--- src/rtl/vr_pkg.sv ---
// Shared types for the valid-ready stream blocks.
package vr_pkg;

    // Packer control: collecting beats, or holding a finished word behind a busy output.
    typedef enum logic {
        FILL,
        PEND
    } vr_packer_state_t;

endpackage

--- src/rtl/vr_packer.sv ---
// Valid-ready width up-converter: packs RATIO narrow beats into one wide word,
// flushing a partial word (with its lane count) when a packet ends early.
module vr_packer
    import vr_pkg::*;
#(
    parameter int IN_W  = 32,
    parameter int RATIO = 4,
    parameter int OUT_W = IN_W * RATIO,
    parameter int CNT_W = $clog2(RATIO) + 1
) (
    input  logic             clk,
    input  logic             rst,
    input  logic             en,
    input  logic             sync_rst,
    input  logic [IN_W-1:0]  in_data,
    input  logic             in_last,
    input  logic             in_valid,
    output logic             in_ready,
    output logic [OUT_W-1:0] out_data,
    output logic             out_last,
    output logic [CNT_W-1:0] out_count,
    output logic             out_valid,
    input  logic             out_ready
);

    localparam int IDX_W = $clog2(RATIO);

    vr_packer_state_t              state;
    logic [IDX_W-1:0]              idx;
    logic [RATIO-1:0][IN_W-1:0]    acc;
    logic [CNT_W-1:0]              acc_count;
    logic                          acc_last;
    logic                          out_full;

    logic                          in_shake;
    logic                          out_shake;
    logic                          word_done;
    logic                          out_free;
    logic [CNT_W-1:0]              count_next;
    logic [RATIO-1:0][IN_W-1:0]    word_next;

    // Ready depends only on state and controls, so upstream never sees a combinational loop.
    assign in_ready   = ~rst & en & ~sync_rst & (state == FILL);
    assign out_valid  = out_full & en;
    assign in_shake   = in_valid & in_ready;
    assign out_shake  = out_valid & out_ready;
    assign word_done  = in_shake & ((idx == IDX_W'(RATIO - 1)) | in_last);
    assign out_free   = ~out_full | out_shake;
    assign count_next = CNT_W'(idx) + CNT_W'(1);

    // Completed word: earlier lanes from the accumulator, current beat at idx, zeros above.
    always_comb begin
        word_next = '0;
        for (int unsigned i = 0; i < RATIO; i++) begin
            if (IDX_W'(i) < idx)
                word_next[i] = acc[i];
            else if (IDX_W'(i) == idx)
                word_next[i] = in_data;
        end
    end

    // Lane accumulation, output register load and FILL/PEND sequencing.
    always_ff @(posedge clk or posedge rst) begin
        if (rst) begin
            state     <= FILL;
            idx       <= '0;
            acc       <= '0;
            acc_count <= '0;
            acc_last  <= 1'b0;
            out_full  <= 1'b0;
            out_data  <= '0;
            out_last  <= 1'b0;
            out_count <= '0;
        end else if (sync_rst) begin
            state     <= FILL;
            idx       <= '0;
            acc       <= '0;
            acc_count <= '0;
            acc_last  <= 1'b0;
            out_full  <= 1'b0;
            out_data  <= '0;
            out_last  <= 1'b0;
            out_count <= '0;
        end else if (en) begin
            // A drained output empties unless a new word is loaded below (later assignment wins).
            if (out_shake)
                out_full <= 1'b0;
            case (state)
                FILL: begin
                    if (in_shake) begin
                        acc[idx] <= in_data;
                        if (word_done) begin
                            if (out_free) begin
                                out_data  <= word_next;
                                out_count <= count_next;
                                out_last  <= in_last;
                                out_full  <= 1'b1;
                                idx       <= '0;
                            end else begin
                                acc       <= word_next;
                                acc_count <= count_next;
                                acc_last  <= in_last;
                                state     <= PEND;
                            end
                        end else begin
                            idx <= idx + IDX_W'(1);
                        end
                    end
                end
                PEND: begin
                    if (out_shake) begin
                        out_data  <= acc;
                        out_count <= acc_count;
                        out_last  <= acc_last;
                        out_full  <= 1'b1;
                        idx       <= '0;
                        state     <= FILL;
                    end
                end
                default: state <= FILL;
            endcase
        end
    end

endmodule
--- config.mk ---
export PLATFORM = ihp-sg13g2
export DESIGN_NAME = vr_packer
export DESIGN_NICKNAME = d
export VERILOG_FILES = /design/src/rtl/vr_pkg.sv /design/src/rtl/vr_packer.sv
export SDC_FILE = /design/constraint.sdc
export NUM_CORES = 1
export LEC_CHECK = 0
export ABC_AREA = 1
export BUFFER_PORTS_ARGS = -buffer_cell sg13g2_buf_2
export CAP_MARGIN = 15
export CORE_UTILIZATION = 52
export CTS_BUF_LIST = sg13g2_buf_4
export DETAILED_ROUTE_END_ITERATION = 16
export PLACE_DENSITY = 0.79
export SLEW_MARGIN = 10
export SYNTH_ARGS = -nofsm -noshare
export SYNTH_HDL_FRONTEND = slang
export SYNTH_SLANG_ARGS = --single-unit
--- constraint.sdc ---
create_clock -name clk -period 10.2 [get_ports clk]
set_clock_uncertainty 0.2 [all_clocks]
set_input_delay 2.04 -clock clk [delete_from_list [all_inputs] [get_ports clk]]
set_output_delay 2.04 -clock clk [all_outputs]
set_load 0.02 [all_outputs]
==> impl_metrics.yaml, run 1 <==
clock_tree:
  clock_sinks: 268
  hold_buffers: 0
  root_buffer: "buf_4"
  cts.htree.levels: 3
  cts_resized: 0
  clockBufferDepth: 3
  cts_tree: "built"
  clk_latency_ps: 390
  cts_buffers: 57
  cts_setup_buffers: 0
  clk_pin_slew_ps: 40
drt:
  vias: 14100
  post_drt_wl_per_cell_um: 26.9
  post-route-drc-count: 0
  antenna_left: 0
  drt-initial-drc-count: 893
  drt-pass1-iter-count: 5
  route.metal3.wl_um: 28000
  wl_um: 61500
  wl_metal4_um: 3190
  vias_per_cell: 6.16
  wl_metal2_um: 30200
setup_path:
  crit_start: "rst"
  timing.rr.start: "state"
  critPathLaunchType: "input pin"
  crit_arrival_ps: 2480
  crit_type: "input pin to primary output"
  ff2ff_path_depth: 14
  crit_end: "in_ready"
  rrSetupSlack_ps: 7760
  required_ps: 7960
  critPathMaxFanout: 3
  end_kind: "primary output"
  r2r-end: "out_data[13]"
layout:
  area_growth_pct: 9.62
  antenna_cells: 0
  finish.utilization: 0.585
  layout-drive-gt1-share: 0.143
  fillers: 2816
  multi_input_area_um2: 11400
  layout.nets: 2300
  register_area_um2: 13100
synth:
  synth_warnings: 1
  synthSimpleGateAreaFrac: 0.265
  avgSynthCellArea_um2: 14.0
  synth_comb_area_leader: "simple AND/OR/NAND/NOR gates"
  yosysTopAreaCell: "dfrbpq_1"
  yosysTopAreaCellShare: 0.485
  synthTopCellsByCount: "610 x nand2_1, 327 x o21ai_1, 268 x dfrbpq_1"
  synth.top_cells.by_area: "dfrbpq_1 49%, nand2_1 16%, o21ai_1 11%, a21oi_1 4.5%, nand3_1 4.4%"
  netlist_area_um2: 27100
  synthCells: 1937
  synthMuxAreaShare: 0
  seq_area_frac_synth: 0.485
  yosys.area_share.xor_xnor: 0
  syn_nets: 1976
  synth.most_common_cell: "nand2_1"
  synth_cell_types: 23
  synthFlopType: "dfrbpq_1"
  ys_seq_elements: 268
  synth-compound-area-share: 0.156
timing:
  fin_crit_ps: 4720
  slew_headroom: 0.854
  finalSetupViolCount: 0
  max_freq_ghz: 0.212
  finalSetupTns_ps: 0
  setup_slack_ps: 5480
  timing.final.crit_share: 0.463
  finalHoldViolCount: 0
  tightest_slew_ps: 365
  hold_ws_ps: 89.4
  rsz0062_at_grt: "false"
  slew_viol_final: 0
  drv_fanout: 0
power:
  p_total_uw: 2390
  p_per_area_nw_per_um2: 80.5
  power_leakage_uw: 1.45
  peakVddDrop_mv: 3.06
global_routing:
  antenna_found_initial: 0
  grt_pass1_wl_um: 94500
  grt_pass1_vias: 13900
  grt_start_max_net_pins: 9
  globalRouteOverflowTotal: 0
  grt.total_usage: 0.114
placed_design:
  dp_hpwl_um: 48000
  place.port_buffers: 172
  post-place-ws_ps: 5460
  place.gp.congestion: 0.529
job:
  drv_cap: 0
die:
  ioPinCount: 173
  dieHeight_um: 263
  num_rows: 59
  num_tap_cells: 0
  die_w_um: 263
  dieArea_um2: 69200
  start_util: 0.533
  fp.coreArea_um2: 50700
status:
  status: "complete, no violations"
worst_hold_path:
  holdCritPathClass: "flip-flop to flip-flop"
how the worst min path moves through the flow:
stage,start,endpoint,slack [ps],cells past startpoint
after global routing,out_data[9],out_data[9],100,2
after floorplan,acc[100],acc[100],70,2
final,out_data[12],out_data[12],90,2
after global placement,out_data[22],out_data[22],70,2
after detailed placement,acc[100],acc[100],80,2
after CTS,out_data[53],out_data[53],90,2
report_power, final:
part	internal, µW	switching (µW)
sequential	1530	33.0
combinational	108	241
clock	216	261
sequential cells by signal, indices dropped and copies added, names as in the netlist:
name       count
out_data     128
state          1
acc_count      3
out_last       1
out_count      3
acc          128
out_full       1
idx            2
acc_last       1
cell usage in the layout (no fill, tap or decap):
cell type	instances
inv_4	2
buf_2	172
nand2_2	84
inv_2	10
buf_1	241
nand2b_1	1
dfrbpq_1	268
o21ai_1	327
nand3_1	132
a21oi_1	133
nor2b_1	4
a21o_1	3
nand4_1	1
nor3_1	2
nor2_1	73
nand2_1	610
buf_4	57
a22oi_1	2
inv_1	164
nand2b_2	1
nor2_2	2
critical path: stages:
cell and delay [ps]:
buf_2 70, inv_1 70, nand2_1 70, nor2_2 90, buf_2 130
stage by stage:
step	cells	cell area, µm²
after floorplan	1937	27100
after global placement	2202	28700
after detailed placement	2202	28700
after CTS	2289	29700
after global routing	2289	29700
final	2289	29700
cells by family (layout without fill, tap and decap cells):
| family | after synthesis | count (layout) |
|---|---|---|
| and+or+nand+nor | 910 | 910 |
| AOI/OAI and AO/OA | 465 | 465 |
| buffers and inverters | 294 | 646 |
| DFF | 268 | 268 |
metal layers:
| layer | vias up | GRT usage | share of wire |
|---|---|---|---|
| Metal1 | 7122 | - | - |
| Metal2 | 6430 | 0.278 | 0.49 |
| Metal3 | 537 | 0.184 | 0.46 |
| Metal4 | 15 | 0.00305 | 0.052 |
| Metal5 | - | 0 | 0.0017 |
final cells by class:
type,count,share of cell area
Clock buffer,57,0.0279
Timing Repair Buffer,413,0.112
Inverter,146,0.0272
Clock inverter,30,0.00606
Sequential cell,268,0.443
Multi-Input combinational cell,1375,0.385
No activity file was read; power rests on OpenSTA's default activity.
==> run 2: changes to the inputs <==
- PLACE_DENSITY: 0.79 -> 0.82
- clock period: 10.2 -> 3.95 ns (I/O delays scaled with it)
==> impl_metrics.yaml, run 2 (synthesized netlist as in run 1, its figures left out) <==
drt:
  antenna_left: 0
  vias: 14200
  drt-pass1-iter-count: 5
  wl_um: 60800
  post-route-drc-count: 0
  vias_per_cell: 6.23
  drt-initial-drc-count: 1133
  post_drt_wl_per_cell_um: 26.6
setup_path:
  critPathMaxFanout: 8
  crit_type: "input pin to asynchronous set/reset pin"
  cp_slowest_stage_delay_ps: 240
  crit_arrival_ps: 2660
  end_kind: "asynchronous set/reset pin"
  critPathLaunchType: "input pin"
  path_cells: "buf_2 -> inv_4 -> buf_2 -> buf_1 -> buf_1 -> buf_1 -> buf_1 -> buf_1 -> buf_1 -> buf_1"
  cp_common_cell: "buf_1"
  cp_top_family: "buffers and inverters"
  ff2ff_path_depth: 11
  critPathSlowestCell: "buf_1"
  required_ps: 3970
  critPathBufInv: 10
  critical_path_depth: 10
clock_tree:
  cts.htree.levels: 3
  cts_tree: "built"
  cts_setup_buffers: 0
  clock_sinks: 268
  hold_buffers: 0
  clk_pin_slew_ps: 50
  clk_latency_ps: 400
  clockBufferDepth: 3
  cts_resized: 0
  root_buffer: "buf_4"
  cts_buffers: 56
global_routing:
  grt_pass1_vias: 13700
  grt.total_usage: 0.114
  grt_pass1_wl_um: 93300
  antenna_found_initial: 0
  globalRouteOverflowTotal: 0
  grt_start_max_net_pins: 9
power:
  p_per_area_nw_per_um2: 208
  power_leakage_uw: 1.46
  peakVddDrop_mv: 4.32
timing:
  rsz0062_at_grt: "false"
  finalHoldViolCount: 0
  max_freq_ghz: 0.379
  drv_fanout: 0
  slew_viol_final: 0
  timing.final.crit_share: 0.669
  slew_headroom: 0.782
  finalSetupTns_ps: 0
  fin_crit_ps: 2640
  tightest_slew_ps: 546
  finalSetupViolCount: 0
placed_design:
  place.gp.congestion: 0.514
  dp_hpwl_um: 47300
  place.port_buffers: 172
  dpl.cell_count: 2203
die:
  ioPinCount: 173
  fp.coreArea_um2: 50700
  num_rows: 59
  dieHeight_um: 263
  start_util: 0.533
  die_w_um: 263
  dieArea_um2: 69200
  num_tap_cells: 0
worst_hold_path:
  holdCritPathClass: "flip-flop to flip-flop"
  hold_depth: 2
layout:
  final_cells: 2287
  area_growth_pct: 9.70
  register_area_um2: 13100
  fillers: 2766
  multi_input_area_um2: 11400
  antenna_cells: 0
  layout_commonest_cell: "nand2_1"
  layout_common_cells: "610 x nand2_1, 327 x o21ai_1, 268 x dfrbpq_1"
  layout-drive-gt1-share: 0.146
  layout.nets: 2300
  top_regs: "acc (128), out_data (128)"
status:
  status: "complete, no violations"
job:
  drv_cap: 0
-- run 2: cell types whose count changed in the layout (fill, tap and decap cells not counted) --
cell | before | now
inv_4 | 2 | 7
buf_2 | 172 | 175
buf_1 | 241 | 239
inv_2 | 10 | 9
inv_1 | 164 | 157
-- run 2: worst paths after layout --
check,startpoint,to,slack [ps]
min in group asynchronous,rst,acc[82],440
max in group clk,sync_rst,out_data[6],1400
hold reg to reg,out_data[33],out_data[33],90
setup / recovery,rst,acc[3],1310
setup reg to reg,state,out_data[6],1660
hold / removal,out_data[33],out_data[33],90
-- run 2: worst register-to-register path: stages (launching register included) --
cell and delay (ps):
dfrbpq_1 180, inv_1 60, nor2_1 320, inv_2 120
nor2_1 110, a21oi_1 160, nand2_2 150, buf_1 220
buf_1 260, buf_1 270, nand2_2 90, nand2_1 40
-- run 2: power breakdown --
part	internal (µW)	switching [µW]
logic	279	620
registers	3940	89.1
clock network	562	696
total	4780	1400
-- run 2: final cells by class --
type,count,area share
Timing Repair Buffer,414,0.112
Clock buffer,57,0.0279
Multi-Input combinational cell,1375,0.384
Clock inverter,27,0.00617
Inverter,146,0.0274
Sequential cell,268,0.442
-- run 2: metrics by stage --
stage | hold slack (ps) | worst slack, ps | utilization | cell area, µm² | total power [µW]
after detailed placement | 77.7 | 915 | 0.565 | 28700 | 4970
final | 87.2 | 1310 | 0.585 | 29700 | 6190
after global routing | 97.8 | 1190 | 0.585 | 29700 | 6410
after floorplan | 65.5 | 768 | - | 27100 | 4680
after global placement | 75.2 | 982 | 0.565 | 28700 | 4930
after CTS | 90.4 | 1330 | 0.585 | 29700 | 6180
-- run 2: layer usage --
metal,up-vias,part of all wire,wire length (µm),track usage
Metal1,7115,-,-,-
Metal2,6513,0.48,29400,0.275
Metal3,609,0.46,28000,0.185
Metal4,9,0.055,3330,0.00274
Metal5,-,0.0018,111,0
